This run uses the IHP SG13G2 PDK with a modified .lib file. The gates' delay, capacitance and power values were changed, so the results differ from those of the original IHP SG13G2. The other PDK files (.lef, .gds, wire RC) are unchanged.

## src/rtl/down_sampler_if.sv

```systemverilog
// Pixel stream bundle around the octave down-sampler.
// The slave side is the decimator. The master side is the blur stage plus the downstream FIFO.
interface down_sampler_if #(
    parameter int PIX_W = 8
);
    logic             valid;
    logic             sof;
    logic [PIX_W-1:0] din;
    logic             full;
    logic             ready;
    logic [PIX_W-1:0] dout;
    logic             valid_out;
    logic             frame_done;

    modport master (
        output valid, sof, din, full,
        input  ready, dout, valid_out, frame_done
    );

    modport slave (
        input  valid, sof, din, full,
        output ready, dout, valid_out, frame_done
    );
endinterface

```

## src/rtl/down_sampler.sv

```systemverilog
// Streaming 2:1 decimator in both dimensions, placed between SIFT octaves.
// Define DOWN_SAMPLE_AVG_EN to use a 2x2 box average instead of keeping one pixel out of four.
module down_sampler #(
    parameter int PIX_W = 8,
    parameter int IMG_W = 320,
    parameter int IMG_H = 240
) (
    input logic           clk,
    input logic           rst_n,
    down_sampler_if.slave bus
);
    localparam int CW = (IMG_W > 2) ? $clog2(IMG_W) : 1;
    localparam int RW = (IMG_H > 2) ? $clog2(IMG_H) : 1;
    localparam logic [CW-1:0] COL_LAST = CW'(IMG_W - 1);
    localparam logic [RW-1:0] ROW_LAST = RW'(IMG_H - 1);

    logic [CW-1:0]    col_q, col_d, cur_col;
    logic [RW-1:0]    row_q, row_d, cur_row;
    logic [PIX_W-1:0] dout_q, dout_d, pix;
    logic             valid_out_q, valid_out_d;
    logic             frame_done_q, frame_done_d;
    logic             accept, keep, last;

    assign bus.ready      = ~bus.full;
    assign accept         = bus.valid & ~bus.full;
    assign bus.dout       = dout_q;
    assign bus.valid_out  = valid_out_q;
    assign bus.frame_done = frame_done_q;

    // sof forces the pixel to (0,0) so a mid-frame re-sync takes effect on that same pixel
    always_comb begin
        cur_col = bus.sof ? '0 : col_q;
        cur_row = bus.sof ? '0 : row_q;
    end

    always_comb begin
        col_d = col_q;
        row_d = row_q;
        if (accept) begin
            if (cur_col == COL_LAST) begin
                col_d = '0;
                row_d = (cur_row == ROW_LAST) ? '0 : cur_row + RW'(1);
            end else begin
                col_d = cur_col + CW'(1);
                row_d = cur_row;
            end
        end
    end

`ifdef DOWN_SAMPLE_AVG_EN
    localparam int BD = IMG_W / 2;
    localparam int BW = (BD > 1) ? $clog2(BD) : 1;

    logic [PIX_W:0]   line_buf_q [BD];
    logic [PIX_W-1:0] pair_q, pair_d;
    logic [PIX_W:0]   pair_sum;
    logic [PIX_W+1:0] box_sum;
    logic [BW-1:0]    buf_idx;
    logic             buf_we;

    always_comb begin
        buf_idx  = BW'(cur_col >> 1);
        pair_sum = {1'b0, pair_q} + {1'b0, bus.din};
        // Four pixels plus rounding peak at 4*(2^PIX_W-1)+2, so PIX_W+2 bits never wrap
        box_sum  = {1'b0, line_buf_q[buf_idx]} + {1'b0, pair_sum} + (PIX_W+2)'(2);
        pix      = PIX_W'(box_sum >> 2);
        keep     = cur_col[0] & cur_row[0];
        last     = (cur_col == COL_LAST) && (cur_row == ROW_LAST);
        pair_d   = (accept & ~cur_col[0]) ? bus.din : pair_q;
        buf_we   = accept & cur_col[0] & ~cur_row[0];
    end

    always_ff @(posedge clk or negedge rst_n) begin
        if (!rst_n) pair_q <= '0;
        else        pair_q <= pair_d;
    end

    // An even row always refills an entry before the odd row reads it, so no reset is needed here
    always_ff @(posedge clk) begin
        if (buf_we) line_buf_q[buf_idx] <= pair_sum;
    end
`else
    localparam logic [CW-1:0] COL_PEN = CW'(IMG_W - 2);
    localparam logic [RW-1:0] ROW_PEN = RW'(IMG_H - 2);

    always_comb begin
        pix  = bus.din;
        keep = ~cur_col[0] & ~cur_row[0];
        last = (cur_col == COL_PEN) && (cur_row == ROW_PEN);
    end
`endif

    always_comb begin
        valid_out_d  = accept & keep;
        frame_done_d = accept & keep & last;
        dout_d       = (accept & keep) ? pix : dout_q;
    end

    always_ff @(posedge clk or negedge rst_n) begin
        if (!rst_n) begin
            col_q        <= '0;
            row_q        <= '0;
            dout_q       <= '0;
            valid_out_q  <= 1'b0;
            frame_done_q <= 1'b0;
        end else begin
            col_q        <= col_d;
            row_q        <= row_d;
            dout_q       <= dout_d;
            valid_out_q  <= valid_out_d;
            frame_done_q <= frame_done_d;
        end
    end
endmodule
```

## src/flat_wrapper.sv

```systemverilog
// flat-port wrapper written by rule: the top's interface ports become plain ports
module down_sampler_flat 
#(
    parameter int PIX_W = 8,
    parameter int IMG_W = 320,
    parameter int IMG_H = 240
)
  (clk, rst_n, bus_valid, bus_sof, bus_din, bus_full, bus_ready, bus_dout, bus_valid_out, bus_frame_done);
  down_sampler_if #(.PIX_W(PIX_W)) bus_i ();
  input logic clk;
  input logic rst_n;
  input wire logic [$bits(bus_i.valid)-1:0] bus_valid;
  input wire logic [$bits(bus_i.sof)-1:0] bus_sof;
  input wire logic [$bits(bus_i.din)-1:0] bus_din;
  input wire logic [$bits(bus_i.full)-1:0] bus_full;
  output wire logic [$bits(bus_i.ready)-1:0] bus_ready;
  output wire logic [$bits(bus_i.dout)-1:0] bus_dout;
  output wire logic [$bits(bus_i.valid_out)-1:0] bus_valid_out;
  output wire logic [$bits(bus_i.frame_done)-1:0] bus_frame_done;
  assign bus_i.valid = bus_valid;
  assign bus_i.sof = bus_sof;
  assign bus_i.din = bus_din;
  assign bus_i.full = bus_full;
  assign bus_ready = bus_i.ready;
  assign bus_dout = bus_i.dout;
  assign bus_valid_out = bus_i.valid_out;
  assign bus_frame_done = bus_i.frame_done;
  down_sampler #(.PIX_W(PIX_W), .IMG_W(IMG_W), .IMG_H(IMG_H)) u_core (.clk(clk), .rst_n(rst_n), .bus(bus_i));
endmodule
```

## config.mk

```make
export PLATFORM = ihp-sg13g2
export DESIGN_NAME = down_sampler_flat
export DESIGN_NICKNAME = d
export VERILOG_FILES = /design/src/rtl/down_sampler_if.sv /design/src/rtl/down_sampler.sv /design/src/flat_wrapper.sv
export SDC_FILE = /design/constraint.sdc
export NUM_CORES = 1
export LEC_CHECK = 0
export ABC_CLOCK_PERIOD_IN_PS = 1300
export BUFFER_PORTS_ARGS = -buffer_cell sg13g2_buf_2
export CAP_MARGIN = 5
export CORE_MARGIN = 22
export CORE_UTILIZATION = 56
export DETAILED_ROUTE_END_ITERATION = 12
export HOLD_SLACK_MARGIN = 0.05
export LIB_FILES = /design/modified/sg13g2_stdcell_typ_1p20V_25C.lib
export PLACE_DENSITY = 0.81
export SLEW_MARGIN = 20
export SYNTH_ARGS = -nofsm -noshare
export SYNTH_HDL_FRONTEND = slang
export SYNTH_SLANG_ARGS = --single-unit
```

## constraint.sdc

```tcl
create_clock -name clk -period 1.3 [get_ports clk]
set_input_delay 0.13 -clock clk [delete_from_list [all_inputs] [get_ports clk]]
set_output_delay 0.13 -clock clk [all_outputs]
set_load 0.02 [all_outputs]
```

## ihp-sg13g2_excerpts/config.mk

```make
# From ihp-sg13g2/config.mk (excerpt)
# The design's config.mk overrides what is set with ?=.
export DONT_USE_CELLS += \
sg13g2_lgcp_1 \
sg13g2_sighold \
sg13g2_slgcp_1 \
sg13g2_dfrbp_2
export CORE_MARGIN ?= 17.5
export PLACE_DENSITY ?= 0.65
export MIN_ROUTING_LAYER    ?= Metal2
export MAX_ROUTING_LAYER    ?= Metal5
```

## ihp-sg13g2_excerpts/tech.lef

```lef
# From ihp-sg13g2/lef/sg13g2_tech.lef (excerpt)
LAYER Metal2
  TYPE ROUTING ;
  DIRECTION VERTICAL ;
  PITCH 0.48 ;
  WIDTH 0.20 ;
END Metal2
LAYER Metal3
  TYPE ROUTING ;
  DIRECTION HORIZONTAL ;
  PITCH 0.42 ;
  WIDTH 0.20 ;
END Metal3
LAYER Metal4
  TYPE ROUTING ;
  DIRECTION VERTICAL ;
  PITCH 0.48 ;
  WIDTH 0.20 ;
END Metal4
LAYER Metal5
  TYPE ROUTING ;
  DIRECTION HORIZONTAL ;
  PITCH 0.42 ;
  WIDTH 0.20 ;
END Metal5
# From ihp-sg13g2/lef/sg13g2_stdcell.lef (excerpt)
SITE CoreSite
  CLASS CORE ;
  SIZE 0.48 BY 3.78 ;
END CoreSite
```

## ihp-sg13g2_excerpts/setRC.tcl

```tcl
# From ihp-sg13g2/setRC.tcl (excerpt)
# kohm/um and pF/um, for estimates until the routed wires are extracted.
set_layer_rc -layer Metal2 -resistance 2.53519E-03 -capacitance 1.69121E-04
set_layer_rc -layer Metal3 -resistance 1.54329E-03 -capacitance 1.82832E-04
set_layer_rc -layer Metal4 -resistance 6.31424E-04 -capacitance 1.66454E-04
set_layer_rc -layer Metal5 -resistance 6.84051E-04 -capacitance 8.57431E-05
set_wire_rc -signal -resistance 2.07259E-03 -capacitance 1.73072E-04
set_wire_rc -clock -resistance 2.48603E-03 -capacitance 1.44812E-04
```

## ihp-sg13g2_excerpts/modified/cells.lib

```liberty
/* Modified .lib (not the original IHP SG13G2 values) */
/* An excerpt, not the whole library; the values are the modified ones that the flow read. It holds,
   for a selection of cell families, the type with the most instances after synthesis of run 1. Some
   cells of the worst setup path after synthesis of run 1 are included. Some of that path's arcs
   have their delay table, with only the index points near the path's slews and loads. The other
   tables are samples, cut to their first index points. Everything else is left out. */
/* /design/modified/sg13g2_stdcell_typ_1p20V_25C.lib (modified) */
library (sg13g2_stdcell_typ_1p20V_25C) {
  delay_model : table_lookup;
  capacitive_load_unit (1,pf);
  leakage_power_unit : "1pW";
  time_unit : "1ns";
  voltage_unit : "1V";
  input_threshold_pct_fall : 50;
  input_threshold_pct_rise : 50;
  nom_voltage : 1.2;
  output_threshold_pct_fall : 50;
  output_threshold_pct_rise : 50;
  slew_lower_threshold_pct_fall : 20;
  slew_lower_threshold_pct_rise : 20;
  slew_upper_threshold_pct_fall : 80;
  slew_upper_threshold_pct_rise : 80;
  power_lut_template (POWER_7x7ds1) {
    variable_1 : input_transition_time;
    variable_2 : total_output_net_capacitance;
  }
  lu_table_template (TIMING_DELAY_7x7ds1) {
    variable_1 : input_net_transition;
    variable_2 : total_output_net_capacitance;
  }
  power_lut_template (passive_POWER_7x1ds1) {
    variable_1 : input_transition_time;
  }
  cell (sg13g2_a21oi_1) {
    area : 9.072;
    cell_leakage_power : 57.2385;
    pin (Y) {
      direction : "output";
      function : "!((A1*A2)+B1)";
      max_capacitance : 0.3;
      timing () {
        related_pin : "A1";
        timing_sense : negative_unate;
        timing_type : combinational;
        cell_rise (TIMING_DELAY_7x7ds1) {
          index_1 ("0.0186, 0.0966");
          index_2 ("0.001, 0.0234");
          values ( \
            "0.0440956, 0.167981", \
            "0.0682889, 0.198492" \
          );
        }
      }
    }
    pin (A1) {
      direction : "input";
      capacitance : 0.00367698;
    }
    pin (A2) {
      direction : "input";
      capacitance : 0.00372038;
    }
    pin (B1) {
      direction : "input";
      capacitance : 0.00351151;
    }
  }
  cell (sg13g2_and4_1) {
    area : 14.5152;
    cell_leakage_power : 71.3972;
    pin (X) {
      direction : "output";
      function : "(A*B*C*D)";
      max_capacitance : 0.3;
      timing () {
        related_pin : "A";
        timing_sense : positive_unate;
        timing_type : combinational;
        cell_rise (TIMING_DELAY_7x7ds1) {
          index_1 ("0.0186, 0.0966, 0.174");
          index_2 ("0.001, 0.0234, 0.039");
          values ( \
            "0.0864751, 0.149454, 0.184086", \
            "0.109334, 0.172834, 0.207404", \
            "0.128003, 0.1922, 0.227001" \
          );
        }
      }
    }
    pin (A) {
      direction : "input";
      capacitance : 0.0021091;
    }
    pin (B) {
      direction : "input";
      capacitance : 0.00222125;
    }
    pin (C) {
      direction : "input";
      capacitance : 0.00221716;
    }
    pin (D) {
      direction : "input";
      capacitance : 0.00222424;
    }
  }
  cell (sg13g2_buf_1) {
    area : 7.2576;
    cell_leakage_power : 44.1268;
    pin (X) {
      direction : "output";
      function : "A";
      max_capacitance : 0.3;
    }
    pin (A) {
      direction : "input";
      capacitance : 0.00196915;
    }
  }
  cell (sg13g2_buf_8) {
    area : 23.5872;
    pin (X) {
      direction : "output";
      function : "A";
      max_capacitance : 2.4;
      timing () {
        related_pin : "A";
        timing_sense : positive_unate;
        timing_type : combinational;
        cell_rise (TIMING_DELAY_7x7ds1) {
          index_1 ("0.0186, 0.0966, 0.174");
          index_2 ("0.001, 0.1872");
          values ( \
            "0.0530769, 0.122275", \
            "0.0889946, 0.15931", \
            "0.112362, 0.184543" \
          );
        }
      }
    }
    pin (A) {
      direction : "input";
      capacitance : 0.00745223;
    }
  }
  cell (sg13g2_dfrbpq_1) {
    area : 48.9888;
    cell_leakage_power : 260.363;
    pin (Q) {
      direction : "output";
      function : "IQ";
      max_capacitance : 0.3;
      timing () {
        related_pin : "CLK";
        timing_sense : non_unate;
        timing_type : rising_edge;
        cell_rise (TIMING_DELAY_7x7ds1) {
          index_1 ("0.0186, 0.0966");
          index_2 ("0.001, 0.0234, 0.039");
          values ( \
            "0.15006, 0.212694, 0.254277", \
            "0.186128, 0.249314, 0.291009" \
          );
        }
      }
    }
    pin (CLK) {
      direction : "input";
      capacitance : 0.00290816;
      internal_power () {
        rise_power (passive_POWER_7x1ds1) {
          index_1 ("0.0186, 0.0966");
          values ( \
            "0.00872697, 0.0084218" \
          );
        }
      }
    }
    pin (D) {
      direction : "input";
      capacitance : 0.0014906;
    }
    pin (RESET_B) {
      direction : "input";
      capacitance : 0.00534099;
    }
    ff (IQ,IQN) {
      clear : "RESET_B'";
      clocked_on : "CLK";
      next_state : "D";
    }
  }
  cell (sg13g2_inv_1) {
    area : 5.4432;
    cell_leakage_power : 22.6812;
    pin (Y) {
      direction : "output";
      function : "!(A)";
      max_capacitance : 0.3;
      timing () {
        related_pin : "A";
        timing_sense : negative_unate;
        timing_type : combinational;
        cell_rise (TIMING_DELAY_7x7ds1) {
          index_1 ("0.0186, 0.0966, 0.174");
          index_2 ("0.001, 0.0234");
          values ( \
            "0.0106936, 0.0441464", \
            "0.0207134, 0.0662371", \
            "0.0257188, 0.0837356" \
          );
        }
      }
    }
    pin (A) {
      direction : "input";
      capacitance : 0.00249468;
    }
  }
  cell (sg13g2_mux2_1) {
    area : 18.144;
    cell_leakage_power : 142.877;
    pin (X) {
      direction : "output";
      function : "(!S*A0)+(S*A1)";
      max_capacitance : 0.3;
      timing () {
        related_pin : "A0";
        timing_sense : positive_unate;
        timing_type : combinational;
        cell_rise (TIMING_DELAY_7x7ds1) {
          index_1 ("0.0186, 0.0966");
          index_2 ("0.001, 0.0234");
          values ( \
            "0.0762072, 0.144328", \
            "0.110464, 0.178905" \
          );
        }
      }
      internal_power () {
        related_pin : "S";
        rise_power (POWER_7x7ds1) {
          index_1 ("0.0186, 0.0966, 0.174");
          index_2 ("0.001, 0.0234");
          values ( \
            "0.00653527, 0.00680931", \
            "0.00646951, 0.00672965", \
            "0.00644705, 0.00665621" \
          );
        }
      }
    }
    pin (A0) {
      direction : "input";
      capacitance : 0.00314202;
    }
    pin (A1) {
      direction : "input";
      capacitance : 0.00325961;
    }
    pin (S) {
      direction : "input";
      capacitance : 0.00570685;
    }
  }
  cell (sg13g2_nand2_1) {
    area : 7.2576;
    cell_leakage_power : 44.6851;
    pin (Y) {
      direction : "output";
      function : "!(A*B)";
      max_capacitance : 0.3;
    }
    pin (A) {
      direction : "input";
      capacitance : 0.00279935;
    }
    pin (B) {
      direction : "input";
      capacitance : 0.00288878;
    }
  }
  cell (sg13g2_nand4_1) {
    area : 10.8864;
    pin (Y) {
      direction : "output";
      function : "!(A*B*C*D)";
      max_capacitance : 0.3;
      timing () {
        related_pin : "D";
        timing_sense : negative_unate;
        timing_type : combinational;
        cell_fall (TIMING_DELAY_7x7ds1) {
          index_1 ("0.0186, 0.0966");
          index_2 ("0.001, 0.0234");
          values ( \
            "0.0514329, 0.161752", \
            "0.0674523, 0.179791" \
          );
        }
      }
    }
    pin (A) {
      direction : "input";
      capacitance : 0.0027849;
    }
    pin (B) {
      direction : "input";
      capacitance : 0.00292003;
    }
    pin (C) {
      direction : "input";
      capacitance : 0.0029382;
    }
    pin (D) {
      direction : "input";
      capacitance : 0.00290936;
    }
  }
  cell (sg13g2_nor2_1) {
    area : 7.2576;
    cell_leakage_power : 29.8525;
    pin (Y) {
      direction : "output";
      function : "!(A+B)";
      max_capacitance : 0.3;
      timing () {
        related_pin : "A";
        timing_sense : negative_unate;
        timing_type : combinational;
        cell_rise (TIMING_DELAY_7x7ds1) {
          index_1 ("0.0186, 0.0966");
          index_2 ("0.001, 0.0234, 0.039");
          values ( \
            "0.0289441, 0.119313, 0.18126", \
            "0.0452713, 0.140788, 0.202943" \
          );
        }
      }
    }
    pin (A) {
      direction : "input";
      capacitance : 0.00291905;
    }
    pin (B) {
      direction : "input";
      capacitance : 0.0028023;
    }
  }
  cell (sg13g2_o21ai_1) {
    area : 9.072;
    cell_leakage_power : 58.2544;
    pin (Y) {
      direction : "output";
      function : "!((A1+A2)*B1)";
      max_capacitance : 0.3;
      timing () {
        related_pin : "A1";
        timing_sense : negative_unate;
        timing_type : combinational;
        cell_rise (TIMING_DELAY_7x7ds1) {
          index_1 ("0.0186, 0.0966, 0.174");
          index_2 ("0.001, 0.0234");
          values ( \
            "0.0347576, 0.116286", \
            "0.0495811, 0.133137", \
            "0.0592197, 0.147558" \
          );
        }
      }
      internal_power () {
        related_pin : "B1";
        rise_power (POWER_7x7ds1) {
          index_1 ("0.0186, 0.0966, 0.174");
          index_2 ("0.001, 0.0234, 0.039");
          values ( \
            "0.00112199, 0.00146223, 0.00145718", \
            "0.00102038, 0.00130586, 0.00133168", \
            "0.00111862, 0.00121003, 0.00130036" \
          );
        }
      }
    }
    pin (A1) {
      direction : "input";
      capacitance : 0.00380985;
    }
    pin (A2) {
      direction : "input";
      capacitance : 0.00377488;
    }
    pin (B1) {
      direction : "input";
      capacitance : 0.00362688;
    }
  }
  cell (sg13g2_or3_1) {
    area : 12.7008;
    pin (X) {
      direction : "output";
      function : "(A+B+C)";
      max_capacitance : 0.3;
      timing () {
        related_pin : "B";
        timing_sense : positive_unate;
        timing_type : combinational;
        cell_fall (TIMING_DELAY_7x7ds1) {
          index_1 ("0.0186, 0.0966");
          index_2 ("0.001, 0.0234");
          values ( \
            "0.116577, 0.184816", \
            "0.142208, 0.21069" \
          );
        }
      }
    }
    pin (A) {
      direction : "input";
      capacitance : 0.00326873;
    }
    pin (B) {
      direction : "input";
      capacitance : 0.00318481;
    }
    pin (C) {
      direction : "input";
      capacitance : 0.00302788;
    }
  }
  cell (sg13g2_or4_1) {
    area : 14.5152;
    cell_leakage_power : 48.4025;
    pin (X) {
      direction : "output";
      function : "(A+B+C+D)";
      max_capacitance : 0.3;
    }
    pin (A) {
      direction : "input";
      capacitance : 0.00326069;
    }
    pin (B) {
      direction : "input";
      capacitance : 0.00314641;
    }
    pin (C) {
      direction : "input";
      capacitance : 0.00310513;
    }
    pin (D) {
      direction : "input";
      capacitance : 0.00300169;
    }
  }
}
```

Results with the modified .lib:
# Word level (Yosys, flattened, before mapping)

Index checks and enable logic that the tools add are counted.

Add/subtract/negate cells: 2
$mul: 0
Div/mod/pow operators: 0
Order comparisons: 0
Equal/unequal tests: 4
Shift-type cells: 0
Mux-type cells: 5
Bitwise gates (word level): 7
Reduce and logical (&&, ||, !) cells: 1

Operator list:

| kind                                        | count |
|---|---|
| two-way mux 8 bit                           | 3 |
| == test 9 bit, second input constant        | 2 |
| two-way mux 9 bit                           | 2 |
| == test 8 bit, second input constant        | 2 |
| adder 9 x 1 -> 9 bit, second input constant | 1 |
| adder 8 x 1 -> 8 bit, second input constant | 1 |
| bitwise AND 1 bit                           | 4 |
| inverter 1 bit                              | 3 |
| logical AND 1 bit                           | 1 |

Flip-flop bits (word level): 27
Latch bits: 0
RAM bits: 0
Memory bits (read-only): 0
Input bits: 13
Output and inout bits: 11
Memories kept: 0

# Logic depth before layout (Yosys ltp)

Gate-level depths: netlist of run 1.

Depth in word-level cells: 5
Mapped depth: 6
Gate-level depth less buffers: 5

# Worst setup path after synthesis of run 1

No wires, ideal clock.

Path type: flip-flop to flip-flop
From: reg u_core.col_q[1]
To: reg u_core.row_q[7]
Data arrival time: 881 ps
Slack: 308 ps
Stages on the path, launching flop included: 7
Buffers on the path: 1
Clock period less this slack: 992 ps
Path through: dfrbpq_1 > buf_8 > nand4_1 > or2_1 > or3_1 > or4_1 > nand3_1

Word-level cells in the longest chain between the ends: 3

RTL lines:

| item                   | RTL line            | text |
|---|---|---|
| from (decl)            | down_sampler.sv:17  | `logic [CW-1:0] col_q, col_d, cur_col;` |
| from (signal assigned) | down_sampler.sv:107 | `col_q <= col_d;` |
| two-way mux 9 bit      | down_sampler.sv:32  | `cur_col = bus.sof ? '0 : col_q;` |
| == test 9 bit          | down_sampler.sv:40  | `if (cur_col == COL_LAST) begin` |
| two-way mux 8 bit      | down_sampler.sv:40  |  |
| to (signal assigned)   | down_sampler.sv:108 | `row_q <= row_d;` |
| to (decl)              | down_sampler.sv:18  | `logic [RW-1:0] row_q, row_d, cur_row;` |

Every way passes these cells.
A chain may end at the register's enable or synchronous reset.

# Worst setup path after layout of run 1

Same ends and word-level chain as after synthesis.

# Cells and area after synthesis of run 1, for the excerpt's cell types

Instances and area:

| cell type        | count | total area (um^2) |
|---|---|---|
| dfrbpq_1         | 27    | 1,322.7 |
| o21ai_1          | 22    | 199.6 |
| nand2_1          | 12    | 87.1 |
| inv_1            | 11    | 59.9 |
| nor2_1           | 9     | 65.3 |
| mux2_1           | 8     | 145.2 |
| a21oi_1          | 8     | 72.6 |
| nand4_1          | 5     | 54.4 |
| buf_1            | 5     | 36.3 |
| or4_1            | 3     | 43.5 |
| buf_8            | 2     | 47.2 |
| and4_1           | 2     | 29.0 |
| or3_1            | 1     | 12.7 |
| other types (13) | 41    | 404.5 |
| total            | 156   | 2,580.0 |

# Slew, load and delay along the worst setup path after synthesis of run 1

No wires, ideal clock.

Path type: flip-flop to flip-flop
Launch clock arrival: 0.0000 ns

Arcs:

| cell type | timing arc | transitions  | input transition (ns) | fanout | output load (pF) | cell delay (ns) |
|---|---|---|---|---|---|---|
| dfrbpq_1  | CLK to Q   | rise to rise | 0.0000                | 1      | 0.0076           | 0.1598 |
| buf_8     | A to X     | rise to rise | 0.0407                | 8      | 0.0254           | 0.0724 |
| nand4_1   | D to Y     | rise to fall | 0.0258                | 5      | 0.0180           | 0.1366 |
| or2_1     | A to X     | fall to fall | 0.1423                | 3      | 0.0087           | 0.1429 |
| or3_1     | B to X     | fall to fall | 0.0419                | 5      | 0.0167           | 0.1722 |
| or4_1     | C to X     | fall to fall | 0.0686                | 1      | 0.0028           | 0.1725 |
| nand3_1   | C to Y     | fall to rise | 0.0377                | 1      | 0.0015           | 0.0250 |

Data arrival time: 0.8812 ns
Required time: 1.1895 ns
Slack: 0.3082 ns

Results with the modified .lib:
==> out/results.ini, run 1 <==
[drt]
wire_per_inst_um = 23.2
ant_nets = 0
drt_wl_total_um = 4420
drc = 0
vias_per_cell = 6.37
vias = 1211
drt_iter0_drc = 97
drtPass1Iterations = 4

[floorplan]
die_y_um = 112
die_w_um = 112
start_util_pct = 59.3
die-area_um2 = 12500
ios = 24
row_count = 17
fp.coreArea_um2 = 4350
taps = 0

[finish]
stdcell_count = 190
finalNetCount = 204
syn_to_final_growth_pct = 10.5
drive_gt1_share_pct = 15.8
seq_area_um2 = 1320
fin_util_pct = 65.5
n_antenna_cell = 0
multiInputGateArea_um2 = 1100
fillCellCount = 222

[timing]
fin_skew_ns = 0.0129
drv_slew = 0
fin_crit_sh_pct = 85.1
finalSetupViolCount = 0
fanout_violations = 0
worstMarginPinSlew_ns = 0.207
slew_headroom_pct = 91.7
min_period_ns = 1.11
rsz0062_at_grt = no
fmax_mhz = 903
timing.setup.tns_ns = 0
finalHoldViolCount = 0

[synthesis]
yosysTopAreaCell = dfrbpq_1
syn_inst = 156
synth_area_leaders = dfrbpq_1, o21ai_1, mux2_1
ys_seq_elements = 27
yosysTopAreaCellShare_pct = 51.3
yosys_warnings = 1
netlist_top_cells_count = dfrbpq_1, o21ai_1, nand2_1
yosys.cell_types.count = 26
ys.flop_type = dfrbpq_1
synthMuxAreaShare_pct = 5.63
synth-simple-area-share_pct = 24.9
seq_area_frac_synth_pct = 51.3
synth-compound-area-share_pct = 12.3
syn_avg_cell_area_um2 = 16.5
syn-num-nets = 169
synth_comb_area_leader = simple AND/OR/NAND/NOR gates
synth_xor_area_share_pct = 0
synth_area_um2 = 2580
post-synth-top-count-cell = dfrbpq_1

[global_route]
grt_overflow = 0
grt_usage_pct = 5.10
grt_first_pass_wirelength_um = 7140
grt_max_degree = 9
grt_pass1_vias = 1209
antenna_found_initial = 0

[pwr]
peakVddDrop_mv = 5.74
powerDensity_nw_per_um2 = 522
power_leakage_nw = 48.6
power_mw = 1.49

[clocking]
postCtsSetupRepairBufs = 0
htree_num_levels = 2
holdBufCountCts = 0
cts_tree = done
clk_pin_slew_ns = 0.08
clock_latency_ns = 0.20
cts_max_path_buffers = 2
clock-root-buffer = buf_2
cts_buffers = 5
cts_sinks = 27
cts_resized = 0

[critical_path]
critPathTopFamily = simple AND/OR/NAND/NOR gates
start_kind = register
crit_path_max_incr_delay_ns = 0.26
crit_path_end_kind = register
crit_path_top_delay_cell = dfrbpq_1
cp_max_fo = 8
crit_chain = nand4_1 -> or2_1 -> or3_1 -> or4_1 -> nand3_1
worst_ep_required_time_ns = 1.38
cp_num_buf_inv = 0
arrival_ns = 1.19
path_class = reg2reg

[place]
io_buffers = 23
hpwl_um = 3470
place_congestion = 0.468
placed_cells = 184

[run_status]
outcome = completed

[job]
cap_viol_max_count = 0

[hold_path]
hold_path.class = in2reg

-- registers in the layout, indices dropped and copies added, names as in the netlist --
signal and count:
u_core.col_q 9, u_core.bus.dout 8, u_core.row_q 8, u_core.bus.frame_done 1
u_core.bus.valid_out 1
-- worst paths after layout --
check	startpoint	to	slack, ns	cells after the start
max	u_core.col_q[1]	u_core.row_q[7]	0.19	5
min	bus_din[3]	u_core.bus.dout[3]	0.11	2
max reg2reg	u_core.col_q[1]	u_core.row_q[7]	0.19	5
min reg2reg	u_core.col_q[7]	u_core.col_q[7]	0.29	2
max in group asynchronous	rst_n	u_core.bus.dout[2]	0.87	2
min in group asynchronous	rst_n	u_core.col_q[5]	0.17	1
-- power breakdown --
group,internal (mW),total (mW),switching [mW]
registers,0.978,1.04,0.0611
clock network,0.0777,0.240,0.163
logic,0.0743,0.210,0.136
total,1.13,1.49,0.359
-- cells in the final DEF (no fill, tap or decap), types with 5 or more instances in the layout --
cell type,n
a21oi_1,8
buf_1,13
buf_2,28
dfrbpq_1,27
inv_1,11
mux2_1,8
nand2_1,12
nand3_1,11
nand4_1,5
nor2_1,9
nor2b_1,7
nor3_1,5
o21ai_1,22
-- logic make-up after synthesis --
family | after synthesis
AOI/OAI and AO/OA | 34
buffers and inverters | 19
DFF | 27
muxes | 8
and+or+nand+nor | 68
-- metal layers --
metal   GRT usage (%)  up-vias  routed length (µm)
Metal5              0        -                   0
Metal2           14.4      557                2670
Metal1              -      638                   -
Metal3           6.92       16                1690
Metal4          0.117        0                  63
-- per-stage QoR --
stage | instance area [µm²] | hold WS (ns) | setup slack, ns
floorplan | 2580 | 0.223 | 0.308
global placement | 2790 | 0.256 | 0.263
detailed placement | 2790 | 0.266 | 0.228
CTS | 2850 | 0.102 | 0.207
global route | 2850 | 0.0930 | 0.147
finish | 2850 | 0.108 | 0.193
-- area by class of cell --
| cell class | instances | area share, % |
|---|---|---|
| flip-flops and latches | 27 | 46.4 |
| multi-input cells | 110 | 38.8 |
| repair buffers | 36 | 10.6 |
| clock buffers | 6 | 2.10 |
| inverters | 11 | 2.10 |
Note: power is estimated with default switching activity, not from simulation.
==> run 2: changes to the inputs <==
PLACE_DENSITY = 0.85   (was 0.81)
Results with the modified .lib:
==> run 2 against run 1 <==
  * Critical endpoint unchanged
  * Clock power about the same
  * Clock-buffer cell count did not move
  * Total power up 0.18%
  * Fmax shrank 2.5%
  * Core utilization is 0.13 points lower
==> out/results.ini, run 2 (synthesis gave the netlist of run 1 again) <==
[critical_path]
crit_path_end_kind = register
cp_max_fo = 8  ; unchanged
path_class = reg2reg
worst_ep_required_time_ns = 1.39  ; about the same
arrival_ns = 1.23  ; +0.04 ns
start_kind = register

[timing]
worstMarginPinSlew_ns = 0.222  ; +0.0153 ns
fin_skew_ns = 0.00594  ; -0.00698 ns
rsz0062_at_grt = no
timing.setup.tns_ns = 0  ; unchanged
finalHoldViolCount = 0  ; unchanged
setup_ws_ns = 0.164  ; -0.0288 ns
finalSetupViolCount = 0  ; unchanged
slew_headroom_pct = 91.1  ; -0.61 points
min_period_ns = 1.14  ; +0.0288 ns
fanout_violations = 0  ; unchanged
hold_slack_ns = 0.0830  ; -0.0246 ns
fin_crit_sh_pct = 87.4  ; +2.2 points
drv_slew = 0  ; unchanged
fmax_mhz = 881  ; -2.5%

[global_route]
grt_first_pass_wirelength_um = 7210  ; +0.91%
antenna_found_initial = 0  ; unchanged
grt_pass1_vias = 1199  ; -0.83%
grt_max_degree = 9  ; unchanged
grt_overflow = 0  ; unchanged
grt_usage_pct = 5.16  ; +0.067 points

[finish]
syn_to_final_growth_pct = 10.3
largest_reg_flops = 9  ; unchanged
seq_area_um2 = 1320  ; unchanged
finalNetCount = 203  ; -0.49%
largest_register = u_core.col_q
layout_commonest_cell = buf_2
multiInputGateArea_um2 = 1100  ; unchanged
layout_common_cells = buf_2, dfrbpq_1, o21ai_1, nand2_1
drive_gt1_share_pct = 16.4  ; +0.61 points
n_antenna_cell = 0  ; unchanged
fillCellCount = 210  ; -5.4%

[drt]
wl_metal3_um = 2070  ; +23%
drt_wl_total_um = 4440  ; +0.43%
metal2Wirelength_um = 2130  ; -20%
drtPass1Iterations = 4  ; unchanged
vias = 1226  ; +1.2%
drc = 0  ; unchanged
drt_iter0_drc = 134  ; +38%
wl_metal4_um = 235  ; +270%
wire_per_inst_um = 23.5  ; +0.96%
vias_per_cell = 6.49  ; +1.8%
ant_nets = 0  ; unchanged

[pwr]
powerDensity_nw_per_um2 = 524  ; +0.38%
peakVddDrop_mv = 2.85  ; -50%
power_mw = 1.49  ; +0.18%
power_leakage_nw = 49.6  ; +2.1%

[run_status]
outcome = completed

[hold_path]
hold_path.class = in2reg

[clocking]
postCtsSetupRepairBufs = 0  ; unchanged
clk_pin_slew_ns = 0.07  ; about the same
clock-root-buffer = buf_2
cts_buffers = 5  ; unchanged
cts_resized = 0  ; unchanged
htree_num_levels = 2  ; unchanged
clock_latency_ns = 0.20  ; about the same
holdBufCountCts = 0  ; unchanged
cts_tree = done
cts_max_path_buffers = 2  ; unchanged
cts_sinks = 27  ; unchanged

[floorplan]
taps = 0  ; unchanged
start_util_pct = 59.3  ; unchanged
die_w_um = 112  ; unchanged
die-area_um2 = 12500  ; unchanged
fp.coreArea_um2 = 4350  ; unchanged
row_count = 17  ; unchanged
ios = 24  ; unchanged
die_y_um = 112  ; unchanged

[place]
io_buffers = 23  ; unchanged
hpwl_um = 3560  ; +2.7%
place_congestion = 0.509  ; +8.8%
post-place-ws_ns = 0.212  ; -0.0159 ns

[job]
cap_viol_max_count = 0  ; unchanged

==> run 2: cell types whose count changed in the layout (fill, tap and decap cells not counted) <==
cell   before  now
buf_1      13   11
buf_2      28   29
==> run 2: per-layer routing <==
metal,global-route usage (%),vias up,share of wire (%)
Metal2,13.0,540,48
Metal3,7.99,49,47
Metal5,0,-,0
Metal4,0.350,0,5.3
Metal1,-,637,-
==> run 2: layout make-up <==
type / count / share of cell area [%]
flip-flops and latches: 27 / 46.5
clock buffers: 6 / 2.10
inverters: 11 / 2.10
repair buffers: 35 / 10.5
multi-input cells: 110 / 38.8
==> run 2: per-stage QoR <==
step	instance area [µm²]	cells	utilization (%)
2_1_floorplan	2580	156	-
3_3_place_gp	2790	183	64.0
3_5_place_dp	2790	183	64.0
4_1_cts	2840	189	65.4
5_1_grt	2840	189	65.4
6_report	2840	189	65.4
==> run 2: critical path, stage by stage (launching register included) <==
cell	delay [ns]
dfrbpq_1	0.27
nand4_1	0.19
or2_1	0.16
or3_1	0.20
or4_1	0.18
nand3_1	0.03
==> run 2: final timing paths <==
path	startpoint	endpoint	slack, ns	cells after the start
setup / recovery	u_core.col_q[0]	u_core.row_q[7]	0.16	5
hold / removal	bus_sof	u_core.col_q[7]	0.08	2
setup reg to reg	u_core.col_q[0]	u_core.row_q[7]	0.16	5
hold reg to reg	u_core.row_q[3]	u_core.row_q[3]	0.28	2
max in group asynchronous	rst_n	u_core.col_q[7]	0.85	2
min in group asynchronous	rst_n	u_core.row_q[6]	0.16	1
==> run 2: report_power, final <==
part,internal (mW),switching (mW)
clock,0.0777,0.165
sequential,0.978,0.0626
combinational,0.0742,0.135
==> run 3: changes to the inputs <==
CELL_PAD_IN_SITES_DETAIL_PLACEMENT = 1   (was default)
CELL_PAD_IN_SITES_GLOBAL_PLACEMENT = 2   (was default)
CORE_ASPECT_RATIO = 1.5   (was default)
CORE_UTILIZATION = 37   (was 56)
PLACE_DENSITY = 0.84   (was 0.85)
Results with the modified .lib:
==> run 3 against run 2 <==
  * Core utilization decreased by 22 points
  * Hold slack better by 0.037 ns
  * Fmax grew 2.1%
  * Register-to-register slack improved by 0.02 ns
  * Clock skew shrank 0.0046 ns
  * Critical endpoint unchanged
  * Largest cell class unchanged
  * Highest routed layer unchanged
==> out/results.ini, run 3 (synthesis gave the netlist of run 1 again) <==
[drt]
drc = 0  ; unchanged
vias_per_cell = 6.51  ; +0.32%
ant_nets = 0  ; unchanged
drt_wl_total_um = 5250  ; +18%
drt_iter0_drc = 59  ; -56%
vias = 1243  ; +1.4%
wire_per_inst_um = 27.5  ; +17%
drtPass1Iterations = 4  ; unchanged

[run_status]
outcome = completed

[hold_path]
hold_path.class = in2reg

[floorplan]
die_w_um = 112  ; +0.27%
die_y_um = 146  ; +31%
start_util_pct = 38.8  ; -21 points
row_count = 26  ; +9
ios = 24  ; unchanged
fp.coreArea_um2 = 6650  ; +53%
die-area_um2 = 16400  ; +31%
taps = 0  ; unchanged

[finish]
largest_register = u_core.col_q
n_antenna_cell = 0  ; unchanged
design_area_um2 = 2890  ; +1.5%
drive_gt1_share_pct = 16.2  ; -0.17 points
largest_reg_flops = 9  ; unchanged
layout_commonest_cell = dfrbpq_1
layout_common_cells = dfrbpq_1, buf_2, o21ai_1, buf_1, nand2_1
syn_to_final_growth_pct = 11.9
finalNetCount = 205  ; +0.99%

[critical_path]
cp_num_buf_inv = 0  ; unchanged
crit_path_top_delay_cell = dfrbpq_1
arrival_ns = 1.19  ; -0.04 ns
crit_path_max_incr_delay_ns = 0.26  ; about the same
path_class = reg2reg
cp_max_fo = 8  ; unchanged
crit_path_end_kind = register
crit_chain = nand4_1 -> or2_1 -> or3_1 -> or4_1 -> nand3_1
worst_ep_required_time_ns = 1.37  ; -0.02 ns
critPathTopFamily = simple AND/OR/NAND/NOR gates
start_kind = register

[timing]
fmax_mhz = 899  ; +2.1%
fin_skew_ns = 0.00137  ; -0.00457 ns
worstMarginPinSlew_ns = 0.216  ; -0.00670 ns
fin_crit_sh_pct = 85.6  ; -1.8 points
min_period_ns = 1.11  ; -0.0233 ns
finalHoldViolCount = 0  ; unchanged
slew_headroom_pct = 91.4  ; +0.27 points
drv_slew = 0  ; unchanged
setup_ws_ns = 0.188  ; +0.0233 ns
fanout_violations = 0  ; unchanged
finalSetupViolCount = 0  ; unchanged
timing.setup.tns_ns = 0  ; unchanged
rsz0062_at_grt = no

[place]
hpwl_um = 4260  ; +20%
post-place-ws_ns = 0.203  ; -0.00992 ns
io_buffers = 23  ; unchanged
placed_cell_area_um2 = 2800  ; +0.52%
place_congestion = 0.514  ; +0.88%

[clocking]
cts_max_path_buffers = 2  ; unchanged
clock-root-buffer = buf_4
clk_pin_slew_ns = 0.05  ; -0.02 ns
postCtsSetupRepairBufs = 0  ; unchanged
clock_latency_ns = 0.18  ; -0.02 ns
holdBufCountCts = 0  ; unchanged
cts_resized = 0  ; unchanged
htree_num_levels = 2  ; unchanged
cts_tree = done
cts_buffers = 5  ; unchanged
cts_sinks = 27  ; unchanged

[pwr]
seq_power_share_pct = 67.2  ; -2.5 points
p_sw_share_pct = 23.9  ; -0.34 points
combPwrFrac_pct = 13.8  ; -0.2 points
p_clk_share_pct = 19.0  ; +2.7 points
peakVddDrop_mv = 4.44  ; +56%
power_leakage_nw = 100  ; +100%
power.internal_mw = 1.18  ; +4.8%
powerDensity_nw_per_um2 = 539  ; +2.9%
power.net_switching_uw = 373  ; +2.9%

[global_route]
grt_usage_pct = 4.51  ; -0.66 points
grt_first_pass_wirelength_um = 8140  ; +13%
grt_pass1_vias = 1266  ; +5.6%
grt_overflow = 0  ; unchanged
antenna_found_initial = 0  ; unchanged
grt_max_degree = 9  ; unchanged

[job]
cap_viol_max_count = 0  ; unchanged

==> run 3: cell count changes in the layout (fill, tap and decap cells not counted), sizes merged <==
cell | before | now
buf | 41 | 43
==> run 3: layer usage <==
metal | routed length [µm] | track usage [%] | part of all wire, %
Metal2 | 3010 | 12.2 | 57
Metal3 | 2160 | 6.54 | 41
Metal4 | 84 | 0 | 1.6
Metal5 | 0 | 0 | 0
==> run 3: metrics by stage <==
stage          hold WS (ns)  total power, mW  std cells  utilization [%]
2_1_floorplan         0.223             1.19        156                -
3_3_place_gp          0.258             1.26        185             42.1
5_1_grt               0.110             1.63        191             43.4
4_1_cts               0.112             1.58        191             43.4
6_report              0.120             1.56        191             43.4
3_5_place_dp          0.268             1.28        185             42.1
==> run 3: path summary, 6_finish.rpt <==
check                           startpoint                 end  slack [ns]  depth (start not counted)
setup / recovery           u_core.col_q[1]     u_core.row_q[7]        0.19                          5
hold / removal                     bus_sof     u_core.col_q[7]        0.12                          2
setup reg to reg           u_core.col_q[1]     u_core.row_q[7]        0.19                          5
hold reg to reg            u_core.row_q[3]     u_core.row_q[3]        0.28                          2
max in group asynchronous            rst_n  u_core.bus.dout[5]        0.85                          2
min in group asynchronous            rst_n     u_core.row_q[0]        0.17                          1
==> run 3: power by group through the flow <==
stage	sequential, mW	combinational (mW)	clock, mW
after floorplan	1.06	0.127	0
after global placement	1.05	0.209	0
after detailed placement	1.06	0.219	0
after CTS	1.05	0.220	0.308
after global routing	1.06	0.240	0.336
final	1.05	0.215	0.295
==> run 3: final cells by class <==
| class | instances | area (µm²) |
|---|---|---|
| Multi-Input combinational cell | 110 | 1100 |
| Fill cell | 485 | 3760 |
| Inverter | 11 | 59.9 |
| Sequential cell | 27 | 1320 |
| Clock buffer | 6 | 87.1 |
| Timing Repair Buffer | 37 | 312 |
